[src/rtl/square_calculator.sv]
// -----------------------------------------------------------------------------
// square_calculator
//
// Iterative unsigned squarer. The IN_WIDTH-bit root is multiplied by itself
// with a shift-add loop that consumes one multiplier bit per clock, so each
// operation takes exactly IN_WIDTH cycles in CALC and does not depend on the
// data. The 2*IN_WIDTH-bit result is meant to feed sqrt_calculator. error
// flags results with the MSB set, which sqrt_calculator treats as negative.
//
// Ports:
//   clk    in   1            system clock, all state on the rising edge
//   rst    in   1            synchronous active-high reset, wins over start
//   start  in   1            request, accepted only in IDLE or DONE
//   in     in   IN_WIDTH     unsigned root, captured on the accepting edge
//   out    out  2*IN_WIDTH   unsigned square in*in
//   error  out  1            out[MSB] of the last result
//   done   out  1            result valid, held until next accept or reset
//   busy   out  1            high while the shift-add loop runs (CALC)
// -----------------------------------------------------------------------------
module square_calculator #(
   parameter int IN_WIDTH = 8
) (
   input  logic                  clk,
   input  logic                  rst,
   input  logic                  start,
   input  logic [IN_WIDTH-1:0]   in,
   output logic [2*IN_WIDTH-1:0] out,
   output logic                  error,
   output logic                  done,
   output logic                  busy
);

   localparam int OUT_W = 2 * IN_WIDTH;
   localparam int CNT_W = (IN_WIDTH > 1) ? $clog2(IN_WIDTH) : 1;
   localparam logic [CNT_W-1:0] LAST_CNT = CNT_W'(IN_WIDTH - 1);

   typedef enum logic [1:0] {
      IDLE = 2'd0,
      CALC = 2'd1,
      DONE = 2'd2
   } state_t;

   state_t               state;
   state_t               state_next;
   logic                 accept;
   logic                 last_iter;
   logic [OUT_W-1:0]     acc;
   logic [OUT_W-1:0]     mcand;
   logic [OUT_W-1:0]     acc_sum;
   logic [IN_WIDTH-1:0]  mplier;
   logic [CNT_W-1:0]     cnt;

   // One shift-add step: add the shifted multiplicand when the current
   // multiplier bit is set. The sum wraps at OUT_W bits, which never loses
   // information because the square of an IN_WIDTH-bit value fits in OUT_W.
   function automatic logic [OUT_W-1:0] shift_add_step(
      input logic [OUT_W-1:0] acc_in,
      input logic [OUT_W-1:0] addend,
      input logic             take
   );
      logic [OUT_W-1:0] sum;
      sum = acc_in + addend;
      return take ? sum : acc_in;
   endfunction

   assign acc_sum = shift_add_step(acc, mcand, mplier[0]);

   // State register
   always_ff @(posedge clk) begin
      if (rst) begin
         state <= IDLE;
      end else begin
         state <= state_next;
      end
   end

   // Next state and status outputs. done and busy come straight from the
   // state so they can never disagree with it.
   always_comb begin
      state_next = state;
      accept     = 1'b0;
      last_iter  = 1'b0;
      busy       = 1'b0;
      done       = 1'b0;
      case (state)
         IDLE: begin
            if (start) begin
               accept     = 1'b1;
               state_next = CALC;
            end
         end
         CALC: begin
            busy = 1'b1;
            // cnt counts completed iterations; when it equals IN_WIDTH-1 the
            // step happening on this edge is the last one.
            if (cnt == LAST_CNT) begin
               last_iter  = 1'b1;
               state_next = DONE;
            end
         end
         DONE: begin
            done = 1'b1;
            if (start) begin
               accept     = 1'b1;
               state_next = CALC;
            end
         end
         default: begin
            state_next = IDLE;
         end
      endcase
   end

   // Datapath: operand capture, shift-add iteration and result landing.
   // out/error only change on the final iteration, so they hold the previous
   // result through a new operation.
   always_ff @(posedge clk) begin
      if (rst) begin
         acc    <= '0;
         mcand  <= '0;
         mplier <= '0;
         cnt    <= '0;
         out    <= '0;
         error  <= 1'b0;
      end else if (accept) begin
         acc    <= '0;
         mcand  <= {{IN_WIDTH{1'b0}}, in};
         mplier <= in;
         cnt    <= '0;
      end else if (state == CALC) begin
         acc    <= acc_sum;
         mcand  <= mcand << 1;
         mplier <= mplier >> 1;
         cnt    <= cnt + 1'b1;
         if (last_iter) begin
            out   <= acc_sum;
            error <= acc_sum[OUT_W-1];
         end
      end
   end

endmodule

[config.mk]
export PLATFORM = asap7
export DESIGN_NAME = square_calculator
export DESIGN_NICKNAME = d
export VERILOG_FILES = /design/src/rtl/square_calculator.sv
export SDC_FILE = /design/constraint.sdc
export NUM_CORES = 1
export LEC_CHECK = 0
export BUFFER_PORTS_ARGS = -buffer_cell BUFx2_ASAP7_75t_R
export CAP_MARGIN = 0
export CORE_UTILIZATION = 55
export CORNER = BC
export CTS_BUF_LIST = BUFx2_ASAP7_75t_R BUFx4_ASAP7_75t_R BUFx8_ASAP7_75t_R
export DETAILED_ROUTE_END_ITERATION = 8
export PLACE_DENSITY = 0.75
export SLEW_MARGIN = 25
export SYNTH_ARGS = -nofsm -noshare
export SYNTH_HDL_FRONTEND = slang
export SYNTH_SLANG_ARGS = --single-unit
[constraint.sdc]
# times in ps, capacitances in fF
create_clock -name clk -period 430 [get_ports clk]
set_input_delay 64.5 -clock clk [delete_from_list [all_inputs] [get_ports clk]]
set_output_delay 64.5 -clock clk [all_outputs]
set_load 0.5 [all_outputs]
[asap7_excerpts/config.mk]
# From asap7/config.mk (excerpt)
# The design's config.mk overrides what is set with ?=.
export DONT_USE_CELLS          = *x1p*_ASAP7* *xp*_ASAP7*
export DONT_USE_CELLS          += SDF* ICG*
export MIN_ROUTING_LAYER       ?= M2
export MIN_CLK_ROUTING_LAYER   ?= M4
export MAX_ROUTING_LAYER       ?= M7
[asap7_excerpts/tech.lef]
# From asap7/lef/asap7_tech_1x_201209.lef (excerpt)
LAYER M1
  TYPE ROUTING ;
  DIRECTION VERTICAL ;
  PITCH 0.036 ;
  WIDTH 0.018 ;
END M1
LAYER M2
  TYPE ROUTING ;
  DIRECTION HORIZONTAL ;
  WIDTH 0.018 ;
  PITCH 0.045 0.036 ;
END M2
LAYER M3
  TYPE ROUTING ;
  DIRECTION VERTICAL ;
  PITCH 0.036 ;
  WIDTH 0.018 ;
END M3
LAYER M4
  TYPE ROUTING ;
  DIRECTION HORIZONTAL ;
  PITCH 0.048 ;
  WIDTH 0.024 ;
END M4
LAYER M5
  TYPE ROUTING ;
  DIRECTION VERTICAL ;
  PITCH 0.048 ;
  WIDTH 0.024 ;
END M5
LAYER M6
  TYPE ROUTING ;
  DIRECTION HORIZONTAL ;
  PITCH 0.064 ;
  WIDTH 0.032 ;
END M6
LAYER M7
  TYPE ROUTING ;
  DIRECTION VERTICAL ;
  PITCH 0.064 ;
  WIDTH 0.032 ;
  TYPE ROUTING ;
  DIRECTION VERTICAL ;
END M7
# From asap7/lef/asap7sc7p5t_28_R_1x_220121a.lef (excerpt)
SITE asap7sc7p5t
  CLASS CORE ;
  SIZE 0.054 BY 0.270 ;
END asap7sc7p5t
[asap7_excerpts/setRC.tcl]
# From asap7/setRC.tcl (excerpt)
# kohm/um and fF/um, for estimates until the routed wires are extracted.
set_layer_rc -layer M2 -resistance 4.62311E-02 -capacitance 1.84542E-01
set_layer_rc -layer M3 -resistance 3.63251E-02 -capacitance 1.53955E-01
set_layer_rc -layer M4 -resistance 2.03083E-02 -capacitance 1.89434E-01
set_layer_rc -layer M5 -resistance 1.93005E-02 -capacitance 1.71593E-01
set_layer_rc -layer M6 -resistance 1.18619E-02 -capacitance 1.76146E-01
set_layer_rc -layer M7 -resistance 1.25311E-02 -capacitance 1.47030E-01
set_wire_rc -signal -resistance 3.23151E-02 -capacitance 1.73323E-01
set_wire_rc -clock -resistance 5.13971E-02 -capacitance 1.44549E-01
[asap7_excerpts/cells.lib]
/* Parts of the Liberty data used for synthesis and timing (excerpt, values as in the source).
   Cells: for some kinds of gate, the type with the most instances after synthesis (run 1). Some
   cells of the worst setup path after layout (run 1) are included. Some of that path's arcs have
   their delay table, in full. The other tables are samples, cut to their first index points. All
   files have the units and conditions of the first. Other cells, attributes and tables are omitted.
   */
/* asap7/lib/NLDM/asap7sc7p5t_INVBUF_RVT_FF_nldm_220122.lib.gz */
library (asap7sc7p5t_INVBUF_RVT_FF_nldm_211120) {
  delay_model : table_lookup;
  capacitive_load_unit (1,ff);
  leakage_power_unit : "1pW";
  time_unit : "1ps";
  voltage_unit : "1V";
  nom_temperature : 0;
  nom_voltage : 0.77;
  operating_conditions (PVT_0P77V_0C) {
    process : 1;
    temperature : 0;
    voltage : 0.77;
  }
  lu_table_template (delay_template_7x7_x1) {
    variable_1 : input_net_transition;
    variable_2 : total_output_net_capacitance;
  }
  cell (INVx1_ASAP7_75t_R) {
    area : 0.04374;
    leakage_power () {
      value : 32.6162;
    }
    pin (Y) {
      direction : output;
      function : "!A";
      timing () {
        related_pin : "A";
        timing_sense : negative_unate;
        timing_type : combinational;
        cell_fall (delay_template_7x7_x1) {
          index_1 ("5, 10, 20, 40, 80, 160, 320");
          index_2 ("0.72, 1.44, 2.88, 5.76, 11.52, 23.04, 46.08");
          values ( \
            "4.69356, 6.37879, 9.72935, 16.3992, 29.7051, 56.2699, 109.458", \
            "5.91043, 7.93671, 11.3697, 17.9746, 31.2557, 57.8164, 110.967", \
            "7.4414, 10.1602, 14.3589, 21.2492, 34.4354, 61.0358, 114.182", \
            "9.35102, 13.0167, 18.6943, 27.2499, 40.9069, 67.4718, 120.526", \
            "11.6061, 16.525, 24.021, 35.6269, 53.035, 80.1167, 133.667", \
            "14.0438, 20.6049, 30.6629, 45.8437, 69.4384, 104.651, 159.314", \
            "15.9662, 24.7547, 38.2493, 58.9832, 90.5531, 137.12, 207.424" \
          );
        }
      }
    }
    pin (A) {
      direction : input;
      capacitance : 0.683716;
    }
  }
}
/* asap7/lib/NLDM/asap7sc7p5t_OA_RVT_FF_nldm_211120.lib.gz */
library (asap7sc7p5t_OA_RVT_FF_nldm_211120) {
  power_lut_template (power_template_7x7_x1) {
    variable_1 : input_transition_time;
    variable_2 : total_output_net_capacitance;
  }
  cell (OA21x2_ASAP7_75t_R) {
    area : 0.10206;
    leakage_power () {
      value : 118.393;
    }
    pin (Y) {
      direction : output;
      function : "(A1 * B) + (A2 * B)";
      internal_power () {
        related_pin : "B";
        when : "(!A1 * A2)";
        rise_power (power_template_7x7_x1) {
          index_1 ("5, 10");
          index_2 ("1.44, 2.88");
          values ( \
            "0.2211, 0.231332", \
            "0.215092, 0.224645" \
          );
        }
      }
    }
    pin (A1) {
      direction : input;
      capacitance : 0.618357;
    }
    pin (A2) {
      direction : input;
      capacitance : 0.64849;
    }
    pin (B) {
      direction : input;
      capacitance : 0.636321;
    }
  }
}
/* asap7/lib/NLDM/asap7sc7p5t_SIMPLE_RVT_FF_nldm_211120.lib.gz */
library (asap7sc7p5t_SIMPLE_RVT_FF_nldm_250407) {
  cell (OR3x1_ASAP7_75t_R) {
    area : 0.08748;
    cell_leakage_power : 72.8067;
    leakage_power () {
      value : 72.8067;
    }
    pin (Y) {
      direction : output;
      function : "(A) + (B) + (C)";
    }
    pin (A) {
      direction : input;
      capacitance : 0.653695;
    }
    pin (B) {
      direction : input;
      capacitance : 0.613187;
    }
    pin (C) {
      direction : input;
      capacitance : 0.646268;
    }
  }
}
/* asap7/lib/NLDM/asap7sc7p5t_SEQ_RVT_FF_nldm_220123.lib */
library (asap7sc7p5t_SEQ_RVT_FF_nldm_220123) {
  lu_table_template (delay_template_7x7) {
    variable_1 : input_net_transition;
    variable_2 : total_output_net_capacitance;
  }
  power_lut_template (passive_power_template_7x1) {
    variable_1 : input_transition_time;
  }
  cell (DFFHQNx1_ASAP7_75t_R) {
    area : 0.2916;
    leakage_power () {
      value : 150.698;
    }
    pin (QN) {
      direction : output;
      function : "IQN";
      timing () {
        related_pin : "CLK";
        timing_sense : non_unate;
        timing_type : rising_edge;
        cell_rise (delay_template_7x7) {
          index_1 ("5, 10, 20, 40, 80, 160, 320");
          index_2 ("0.72, 1.44, 2.88, 5.76, 11.52, 23.04, 46.08");
          values ( \
            "33.7549, 37.0862, 42.5329, 51.6495, 67.6078, 98.0141, 158.312", \
            "35.3278, 38.6193, 44.0722, 53.2093, 69.1807, 99.5755, 159.863", \
            "37.8917, 41.225, 46.6707, 55.7888, 71.7458, 102.15, 162.447", \
            "41.5975, 44.9369, 50.3807, 59.4977, 75.4545, 105.863, 166.15", \
            "46.4214, 49.7606, 55.2055, 64.3239, 80.2705, 110.691, 170.977", \
            "52.6827, 56.0193, 61.4665, 70.5944, 86.5556, 116.977, 177.287", \
            "60.1412, 63.481, 68.9239, 78.0464, 94.0076, 124.42, 184.711" \
          );
        }
      }
    }
    pin (CLK) {
      direction : input;
      capacitance : 0.52201;
      internal_power () {
        when : "(!D * !QN)";
        fall_power (passive_power_template_7x1) {
          index_1 ("5, 10");
          values ( \
            "0.729938, 0.724046" \
          );
        }
      }
    }
    pin (D) {
      direction : input;
      capacitance : 0.62135;
    }
    ff (IQN,IQNN) {
      clocked_on : "CLK";
      next_state : "!D";
    }
  }
}
-- After elaboration in Yosys (flattened, before gate mapping)
Cells that the tools add are included.
- register bits after elaboration: 62
- input port bits: 11
- logic and storage cells: 36
- $add $sub $neg: 2
- equal/unequal tests: 5
- mux-type cells: 14
- bitwise gates (word level): 1
- reductions and logical operators: 6
- operators by type and width (kind ; number):
    $mux W8 ; 4
    $add A16 B16 Y16 ; 1
    $mux W16 ; 1
    $mux W1 ; 6
    $mux W2 ; 2
    $pmux W2 S2 ; 1
    $reduce_or A2 Y1 ; 2
    $add A3 B1 Y3 const B ; 1
    $eq A3 B3 Y1 const B ; 1
    $reduce_and A3 Y1 ; 1
    $eq A2 B1 Y1 const B ; 1
    $eq A2 B2 Y1 const B ; 1
    $logic_not A2 Y1 ; 1
    $ne A2 B1 Y1 const B ; 1
    $ne A2 B2 Y1 const B ; 1
    $reduce_and A2 Y1 ; 1
    $reduce_bool A2 Y1 ; 1
    $not A1 Y1 ; 1

-- Logic depth before layout (Yosys ltp)
Gate-level depths: netlist (run 1).
- word-level depth: 5
- mapped depth: 9
- depth with buffers taken out: 9

-- Worst setup path after synthesis (run 1)
Ideal clock, no wire load.
- path type: register to register
- start point: register mcand[0]
- end point: register acc[10]
- setup time: 15.1 ps
- arrival time: 246.9 ps
- required time: 414.9 ps
- slack: 168.0 ps
- stages on the path, launching flop included: 10
- buffers on the path: 0
- period minus slack after synthesis: 262.0 ps
- cell sequence: DFFHQNx1 NOR2x1 FAx1 MAJx2 OA211x2 OR4x1 OA211x2 XNOR2x1 AND5x1 AO211x2
- cells in the longest elaborated chain, start to end: 2
- RTL lines (what ; RTL line ; RTL):
    start: declaration ; 48 ; logic [OUT_W-1:0] mcand;
    start signal: assignment ; 127 ; mcand <= {{IN_WIDTH{1'b0}}, in};
    start signal: assignment ; 132 ; mcand <= mcand << 1;
    $add A16 B16 Y16 ; 62 ; sum = acc_in + addend;
    $mux W16 ; 63 ; return take ? sum : acc_in;
    end signal: assignment ; 131 ; acc <= acc_sum;
    end: declaration ; 47 ; logic [OUT_W-1:0] acc;
Every way passes these cells.
A chain may end at the register's enable or synchronous reset.

-- Final worst setup path (run 1)
- start point: register state[0]
- end point: output busy
- cells in the longest elaborated chain, start to end: 2
- RTL lines (what ; RTL line ; RTL):
    start: declaration ; 43 ; state_t state;
    start signal: assignment ; 73 ; state <= state_next;
    $eq A2 B1 Y1 ; 85 ; case (state)
    $mux W1 ; 85 ;
    end: declaration ; 30 ; output logic busy
Every way passes these cells.

-- Cells and area after synthesis (run 1), for the excerpt's cell types
- cells by type (cell type ; number ; total area (µm²)):
    DFFHQNx1 ; 61 ; 17.788
    OA21x2 ; 50 ; 5.103
    INVx1 ; 44 ; 1.925
    OR3x1 ; 39 ; 3.412
    other types (33) ; 278 ; 29.656
    total ; 472 ; 57.883

-- Cell delays on the worst setup path of the routed design (run 1)
Extracted parasitics: loads include the wires, and delays are computed at the effective capacitance, not at the whole load.
- path type: register to output
- clock arrival at the launching flip-flop: 45.0 ps
- arc by arc (cell type ; timing arc ; edges ; input wire delay (ps) ; input transition (ps) ; output load (fF) ; cell delay (ps)):
    DFFHQNx1 ; CLK -> QN ; rise -> rise ; 0.0 ; 22.8 ; 9.53 ; 65.7
    INVx1 ; A -> Y ; rise -> fall ; 0.5 ; 66.8 ; 4.06 ; 26.4
    NAND2x1 ; B -> Y ; fall -> rise ; 0.4 ; 36.0 ; 1.47 ; 16.3
    INVx1 ; A -> Y ; rise -> fall ; 0.1 ; 20.0 ; 17.27 ; 45.4
    BUFx2 ; A -> Y ; fall -> fall ; 5.8 ; 95.3 ; 0.60 ; 29.8
- arrival time: 235.4 ps
- required time: 365.5 ps
- slack: 130.1 ps

==> metrics, run 1 <==
Reg clk slew, reported paths between 20 and 25 ps; vias per cell 7.17; register area 17.8 sq um; first-pass GRT wire length roughly 1700 um; slew margin rel. between 50% and 60%; Worst setup SP type register; Max Fclk 3330 MHz; top post-synthesis cells by count DFFHQNx1 (61), OA21x2 (50), INVx1 (44); post-cts resize count 0; post-synthesis sequential area ratio 30.7%; most common flop cell mapped by yosys DFFHQNx1; most common cell in the netlist DFFHQNx1; largest cells by area after synthesis DFFHQNx1 (31%), OA21x2 (8.8%), OR3x1 (5.9%); clk sinks 61; Unique masters post-synth 37; Die H about 12 um; GPL Wtd Cong approximately 0.57; yosys warns 1; ANT cells 0; synthesized instance count ~470; fin crit period 300 ps; Crit Path Class reg -> out; Routed Antenna Nets 0; drt total wl 1040 um; Remaining DRCs 0; Tightest Pin Transition 134 ps; CP Capture Type output port; Initial Utilization between 50% and 60%; crit path buf inv count 3; Area Overhead vs Synth 4.86%; Final Skew approximately 3.5 ps; Yosys top cell area share between 30% and 40%; Setup TNS 0 ps; # IOs 30; status finished clean; Vias between 3000 and 4000; # Post-CTS Setup Buffers 0; hold buffers post-CTS 0; Fillers between 500 and 600; die area 150 sq um; Yosys reg bits slightly above 60; Rows 37; largest net degree at the start of global routing 40; 1st-iter DRT viols 110; Final Cycle Share 69.7%; slowest stage cell, crit path DFFHQNx1; Clk Latency, worst-skew pair 46 ps; placed insts 540; Max FO, Critical Path 19; share of post-route cells with drive strength above 1 roughly two fifths; Fin Hold WS 38.5 ps; multi-input logic area around 35 sq um; Post-Syn Area between 50 and 60 sq um; vias in the first global route 3667; Slew Limit Fails 0; cell mode on critical path INVx1; Detail Placement HPWL approximately 740 um; root buf cell BUFx2; max-cap check violation count 0; CTS max path bufs 2; Finished Layout Cells approximately 560; maximum vdd drop approximately 3000 uV; slowest stage delay, CP around 66 ps; Buffers on Ports 29; Syn Area/Cell 0.123 sq um; router iterations before antenna repair 4; data required time of the critical path between 300 and 400 ps; Finish-stage setup viols 0; gr usage total under 10%; family with the most delay on the worst path buffers and inverters; Nets about 500; crit-path cells INVx1 > NAND2x1 > INVx1 > BUFx2; Async SR Flop Fraction 0%; Worst Path Arrival between 200 and 250 ps; RSZ-0062 raised after global routing no; Yosys top cell by area DFFHQNx1; H-tree Lvls 3; leakage 40.5 nW; Hold Vio Cnt, Final 0; cts bufs inserted 9; CTS tree built; chip width 12.3 um; core footprint 102 sq um; aggregate global routing overflow 0; net count after synthesis a little under 500; power per cell area 7220 nW/um^2; drt wl/cell ~1.9 um; Hold Path Class in -> reg
where the power goes:
part	internal (mW)	switching [mW]
Sequential	0.222	0.0113
Combinational	0.0339	0.0369
Clock	0.0550	0.0792
registers in the layout (all words and copies together), names as in the netlist:
signal  flops
out        16
acc        16
cnt         3
state       2
mcand      16
mplier      8
per-layer routing:
layer	vias up	part of all wire [%]	wire length, um	track usage [%]
M7	-	0	0	0
M6	0	0	0	0
M5	0	2.8	29	3.07
M4	32	9.0	94	2.03
M3	204	46	483	16.3
M2	2154	42	432	21.0
M1	1598	-	-	-
final timing paths:
path / start / end / slack [ps] / cells past startpoint
setup / recovery: state[0] / busy / 130 / 4
hold reg to reg: out[6] / out[6] / 44 / 2
hold / removal: start / state[1] / 38 / 3
setup reg to reg: mcand[0] / acc[10] / 157 / 9
kinds of logic (layout without fill, tap and decap cells):
kind of cell / Yosys count / after routing / share of synthesized area (%)
buf+inv: 81 / 91 / 8.46
compound gates: 117 / 117 / 23.0
flops: 61 / 61 / 30.7
simple gates: 171 / 171 / 26.5
fa+ha+maj: 11 / 11 / 2.62
xor+xnor: 31 / 31 / 8.66
stage by stage:
step	setup WS, ps	cell area (sq um)	util [%]	power (mW)
after detailed placement	144	59.4	58.2	0.312
after floorplan	168	57.9	-	0.307
after global routing	119	60.7	59.5	0.452
after global placement	146	59.4	58.2	0.311
after CTS	133	60.7	59.5	0.440
final	130	60.7	59.5	0.438
layout by cell type, fill, tap and decap left out, types with 14 or more instances in the layout:
| cell type | Yosys | layout |
|---|---|---|
| DFFHQNx1 | 61 | 61 |
| INVx1 | 44 | 44 |
| BUFx2 | 30 | 39 |
| XOR2x2 | 15 | 15 |
| OA211x2 | 20 | 20 |
| AO21x1 | 14 | 14 |
| AND2x2 | 23 | 23 |
| OA21x2 | 50 | 50 |
| OR3x1 | 39 | 39 |
| NOR2x1 | 30 | 30 |
| OR2x2 | 14 | 14 |
| NAND2x1 | 35 | 35 |
cell type report:
class | instances | area share [%]
Timing Repair Buffer | 31 | 3.77
Clock buffer | 12 | 1.78
Multi-Input combinational cell | 330 | 58.0
Inverter | 44 | 3.17
Clock inverter | 4 | 0.432
Tap cell | 74 | 3.56
Sequential cell | 61 | 29.3
worst reg2reg max path: cells and delay by family (launching register included):
| family | cells | stage delay, ps |
|---|---|---|
| adders and majority gates | 2 | 49 |
| AOI/OAI and AO/OA | 3 | 75 |
| xor gates and xnor gates | 1 | 15 |
| DFF | 1 | 52 |
| and+or+nand+nor | 3 | 75 |
Power figures use the tool's default switching activity.
==> inputs of run 2 (changes only) <==
PLACE_DENSITY = 0.78   (was 0.75)
clock period = 255 ps   (was 430 ps; I/O delays follow)
==> run 2 against run 1 <==
Net effect: the run now ends with setup timing unresolved; register-to-register slack got worse by 160 ps; combinational power rose by 89%; critical path depth rose by 5; via count rose by 3.7%; clock power rose by 63%; die area did not move; sequential power rose by 66%; first-iteration DRC count rose by 37%; design area rose by 4.3%; setup slack got worse by 130 ps; non-clock buffer count rose by 30.
==> metrics, run 2 (synthesized netlist as in run 1, its figures left out) <==
Area Overhead vs Synth 9.37%; Detail Placement HPWL 821 um (+10%); RSZ-0062 raised after global routing yes; drt wl/cell 1.88 um (+0.72%); 1st-iter DRT viols 151 (+37%); status finished, violations left; Finish-stage setup viols 2 (+2); multi-input logic area 35.2 sq um (unchanged); Remaining DRCs 0 (unchanged); Setup TNS -3.05 ps (-3.05 ps); CTS tree built; Slew Limit Fails 0 (unchanged); fin util 62.1% (+2.6 points); router iterations before antenna repair 4 (unchanged); H-tree Lvls 3 (unchanged); chip width 12.3 um (unchanged); Initial Utilization 56.8% (unchanged); Top Registers acc (16), mcand (16), out (16); slew margin rel. 73.4% (+15 points); drt total wl 1100 um (+6.2%); CP startpoint acc[1]; share of post-route cells with drive strength above 1 45.5% (+3.6 points); Clk Latency, worst-skew pair 46 ps (about the same); total power 0.740 mW (+69%); Max Fclk between 3000 and 4000 MHz; most frequent cells in the layout DFFHQNx1 (61), OA21x2 (50), INVx1 (43), BUFx2 (40), OR3x1 (39); data required time of the critical path 294 ps (-72 ps); # IOs 30 (unchanged); Buffers on Ports 29 (unchanged); Hold Path Class in -> reg; Fin Hold WS 10.9 ps (-27.5 ps); vias per cell 7.06 (-1.6%); Worst setup SP type register; power per cell area 11700 nW/um^2 (+62%); Final Cycle Share 101%; Routed Antenna Nets 0 (unchanged); placed insts 568 (+5.2%); clk sinks 61 (unchanged); hold buffers post-CTS 0 (unchanged); Vias 4136 (+3.7%); Max FO, Critical Path 3 (-16); worst hold start start; core footprint 102 sq um (unchanged); aggregate global routing overflow 0 (unchanged); Tightest Pin Transition 85.2 ps (-48.6 ps); first-pass GRT wire length 1810 um (+7.2%); GPL Wtd Cong 0.579 (+1.8%); Fillers 542 (-4.2%); cts bufs inserted 9 (unchanged); CTS max path bufs 2 (unchanged); Final Skew 3.36 ps (-0.114 ps); gr usage total 9.32% (+0.66 points); maximum vdd drop 4890 uV (+65%); Die H 12.3 um (unchanged); Crit Path Class reg -> reg; Worst R2R Start acc[1]; leakage 44.3 nW (+9.5%); ANT cells 0 (unchanged); commonest non-fill, non-tap cell in the layout DFFHQNx1; Reg clk slew, reported paths 23 ps (about the same); final worst slack -3.05 ps (-133 ps); vias in the first global route 3823 (+4.3%); failing checks setup timing; Rows 37 (unchanged); Hold Vio Cnt, Final 0 (unchanged); FF-to-FF setup slack -3 ps (-160 ps); die area 150 sq um (unchanged); CP Capture Type register; register area 17.8 sq um (unchanged); fin crit period about 260 ps; largest net degree at the start of global routing 34 (-15%); Nets 519 (+6.1%); root buf cell BUFx2; max-cap check violation count 0 (unchanged); Finished Layout Cells 586 (+5.4%); Worst Path Arrival 297 ps (+61 ps)
==> run 2: metal layers <==
metal	up-vias	track usage (%)	wire length (um)
M7	-	0	0
M6	0	0	0
M5	0	2.65	34
M4	41	2.27	107
M3	228	17.4	506
M2	2210	23.3	455
M1	1657	-	-
==> run 2: worst max-delay path, stage by stage (launching register included) <==
cell	delay, ps
DFFHQNx1	41
INVx1	15
FAx1	20
MAJx2	26
OA211x2	26
OR4x1	26
OA211x2	29
XNOR2x1	15
AND5x1	33
AO211x2	19
==> run 2: final cells by class <==
type,count,share of cell area [%]
clock buffers,12,1.54
clock inverters,4,0.438
inverters,44,3.06
multi-input cells,330,55.6
flip-flops and latches,61,28.1
well taps,74,3.41
repair buffers,61,7.85
==> run 2: power breakdown <==
group | switching, mW | internal (mW) | total [mW]
Combinational | 0.0701 | 0.0638 | 0.134
Clock | 0.137 | 0.0812 | 0.218
Sequential | 0.0136 | 0.374 | 0.387
==> run 2: what timing repair did <==
item | in CTS | in global routing
resized for setup | 0 | 1
endpoints found under the setup margin | 2 | 2
pin swaps | 1 | 2
setup buffers | 1 | 1
==> run 2: metrics by stage <==
stage               area (sq um)  setup slack (ps)
global route                63.3             -9.29
global placement            61.9             -1.91
floorplan                   57.9             -7.01
detailed placement          61.9             -5.56
CTS                         63.2             -2.54
finish                      63.3             -3.05
==> run 2: final timing paths <==
path         endpoint  cells after the start
max           acc[10]                      9
min reg2reg    out[6]                      2
max reg2reg   acc[10]                      9
min          state[1]                      3
==> inputs of run 3 (changes only) <==
RECOVER_POWER = 50   (was not set)
==> run 3 against run 2 <==
Net effect: the flow still finishes with violations (setup timing); critical endpoint unchanged; largest cell class unchanged; critical path type unchanged; maximum frequency is essentially flat; critical path depth is the same; hold slack got worse by 0.13 ps; non-clock buffer count stayed put; clock-buffer cell count stayed put; global-route usage unchanged; clock power about the same; core utilization barely moved; first-iteration DRC count up 1.3%; sequential power about the same; cell count did not move.
==> metrics, run 3 (synthesized netlist as in run 1, its figures left out) <==
Finish-stage setup viols 1 (-1); leakage 44.3 nW (-0.17%); placed insts 568 (unchanged); Initial Utilization 56.8% (unchanged); ANT cells 0 (unchanged); drt total wl 1110 um (about the same); Reg clk slew, reported paths 23 ps (about the same); register area 17.8 sq um (unchanged); router iterations before antenna repair 4 (unchanged); root buf cell BUFx2; RSZ-0062 raised after global routing yes; data required time of the critical path 294 ps (about the same); vias per cell 6.99 (-0.92%); core footprint 102 sq um (unchanged); maximum vdd drop 4890 uV (about the same); first-pass GRT wire length 1810 um (unchanged); Hold Path Class in -> reg; crit-path cells NOR2x1 > FAx1 > MAJx2 > OA211x2 > OR4x1 > OA211x2 > XNOR2x1 > AND5x1 > AO211x2; share of post-route cells with drive strength above 1 45.5% (unchanged); Die H 12.3 um (unchanged); CP Capture Type register; Fillers 540 (-0.37%); failing checks setup timing; 1st-iter DRT viols 153 (+1.3%); Tightest Pin Transition 85.4 ps (+0.173 ps); die area 150 sq um (unchanged); multi-input logic area 35.2 sq um (unchanged); Clk Latency, worst-skew pair 46 ps (about the same); Worst setup SP type register; CTS tree built; Rows 37 (unchanged); slowest stage cell, crit path DFFHQNx1; Crit Path Class reg -> reg; slowest stage delay, CP 43 ps (+2 ps); Max Fclk 3880 MHz (about the same); cell mode on critical path OA211x2; Final Skew 3.36 ps (-0.000320 ps); WL M4 102 um (-4.7%); Finished Layout Cells 586 (unchanged); Remaining DRCs 0 (unchanged); status finished, violations left; largest net degree at the start of global routing 34 (unchanged); power per cell area 11700 nW/um^2 (about the same); Routed Antenna Nets 0 (unchanged); vias in the first global route 3823 (unchanged); slew margin rel. 73.3% (about the same); drt wl/cell 1.89 um (about the same); most frequent cells in the layout DFFHQNx1 (61), OA21x2 (50), INVx1 (43), BUFx2 (42), OR3x1 (39); chip width 12.3 um (unchanged); Nets 519 (unchanged); max-cap check violation count 0 (unchanged); Hold Crit Depth 3 (unchanged); reg2reg path depth 9 (unchanged); final worst slack -3.04 ps (+0.00669 ps); clk sinks 61 (unchanged); M3 WL post-DR 507 um (+0.20%); Vias 4098 (-0.92%); # IOs 30 (unchanged); Final Cycle Share 101% (about the same); M2 Wirelength 460 um (+1.1%); cts bufs inserted 9 (unchanged); Area Overhead vs Synth 9.32% (about the same); total power 0.740 mW (about the same); aggregate global routing overflow 0 (unchanged); Slew Limit Fails 0 (unchanged); Buffers on Ports 29 (unchanged); DP Worst Slack -5.56 ps (unchanged); commonest non-fill, non-tap cell in the layout DFFHQNx1; gr usage total 9.32% (unchanged); Worst Path Arrival 297 ps (about the same); Max FO, Critical Path 3 (unchanged); hold buffers post-CTS 0 (unchanged); Hold Vio Cnt, Final 0 (unchanged); H-tree Lvls 3 (unchanged); CTS max path bufs 2 (unchanged); GPL Wtd Cong 0.579 (unchanged); Detail Placement HPWL 821 um (unchanged); fin crit period 258 ps (-0.00669 ps); Top Registers acc (16), mcand (16), out (16)
run 3: cell types whose count changed in the layout (fill, tap and decap cells not counted):
cell and delta:
BUFx3 -2, BUFx2 +2
run 3: area by class of cell:
type | instances | area share, %
repair buffers | 61 | 7.81
clock inverters | 4 | 0.438
inverters | 44 | 3.06
flip-flops and latches | 61 | 28.1
well taps | 74 | 3.41
clock buffers | 12 | 1.54
multi-input cells | 330 | 55.6
run 3: through the flow:
| stage | TNS [ps] | instance area (sq um) | utilization, % | hold slack, ps |
|---|---|---|---|---|
| 2_1_floorplan | -9.88 | 57.9 | - | 41.8 |
| 3_5_place_dp | -7.05 | 61.9 | 60.7 | 43.1 |
| 4_1_cts | -2.54 | 63.2 | 62.0 | 8.93 |
| 5_1_grt | -19.8 | 63.3 | 62.1 | 7.70 |
| 6_report | -3.04 | 63.3 | 62.1 | 10.8 |
| 3_3_place_gp | -1.91 | 61.9 | 60.7 | 43.3 |
run 3: metal layers:
metal,part of all wire [%],track usage [%],up-vias
M7,0,0,-
M6,0,0,0
M5,3.0,2.65,0
M4,9.2,2.27,37
M3,46,17.4,216
M2,42,23.3,2188
M1,-,-,1657
run 3: worst paths after layout:
check                              start       end  slack (ps)
worst max-delay path            mcand[0]   acc[10]          -3
worst min-delay path               start  state[1]          11
worst max register to register  mcand[0]   acc[10]          -3
worst min register to register    out[6]    out[6]          44
run 3: report_power, final:
| group | total, mW | internal (mW) | switching (mW) |
|---|---|---|---|
| sequential | 0.387 | 0.374 | 0.0136 |
| clock | 0.219 | 0.0812 | 0.137 |
| combinational | 0.134 | 0.0636 | 0.0699 |
| total | 0.740 | 0.519 | 0.221 |
run 3: critical path, delay by kind of cell (launching register included):
family,cells,cell delay (ps)
adder cells (fa/ha/maj),2,46
XOR/XNOR,1,15
AND/OR/NAND/NOR,3,72
flip-flops,1,43
AO/OA/AOI/OAI,3,74
run 3: repair_timing:
| item | 4_1_cts | 5_1_grt |
|---|---|---|
| gates resized for setup | 0 | 1 |
| setup endpoints to repair | 2 | 2 |
| setup buffers | 1 | 1 |
| pin swaps | 1 | 2 |
| gates cloned | 0 | 0 |
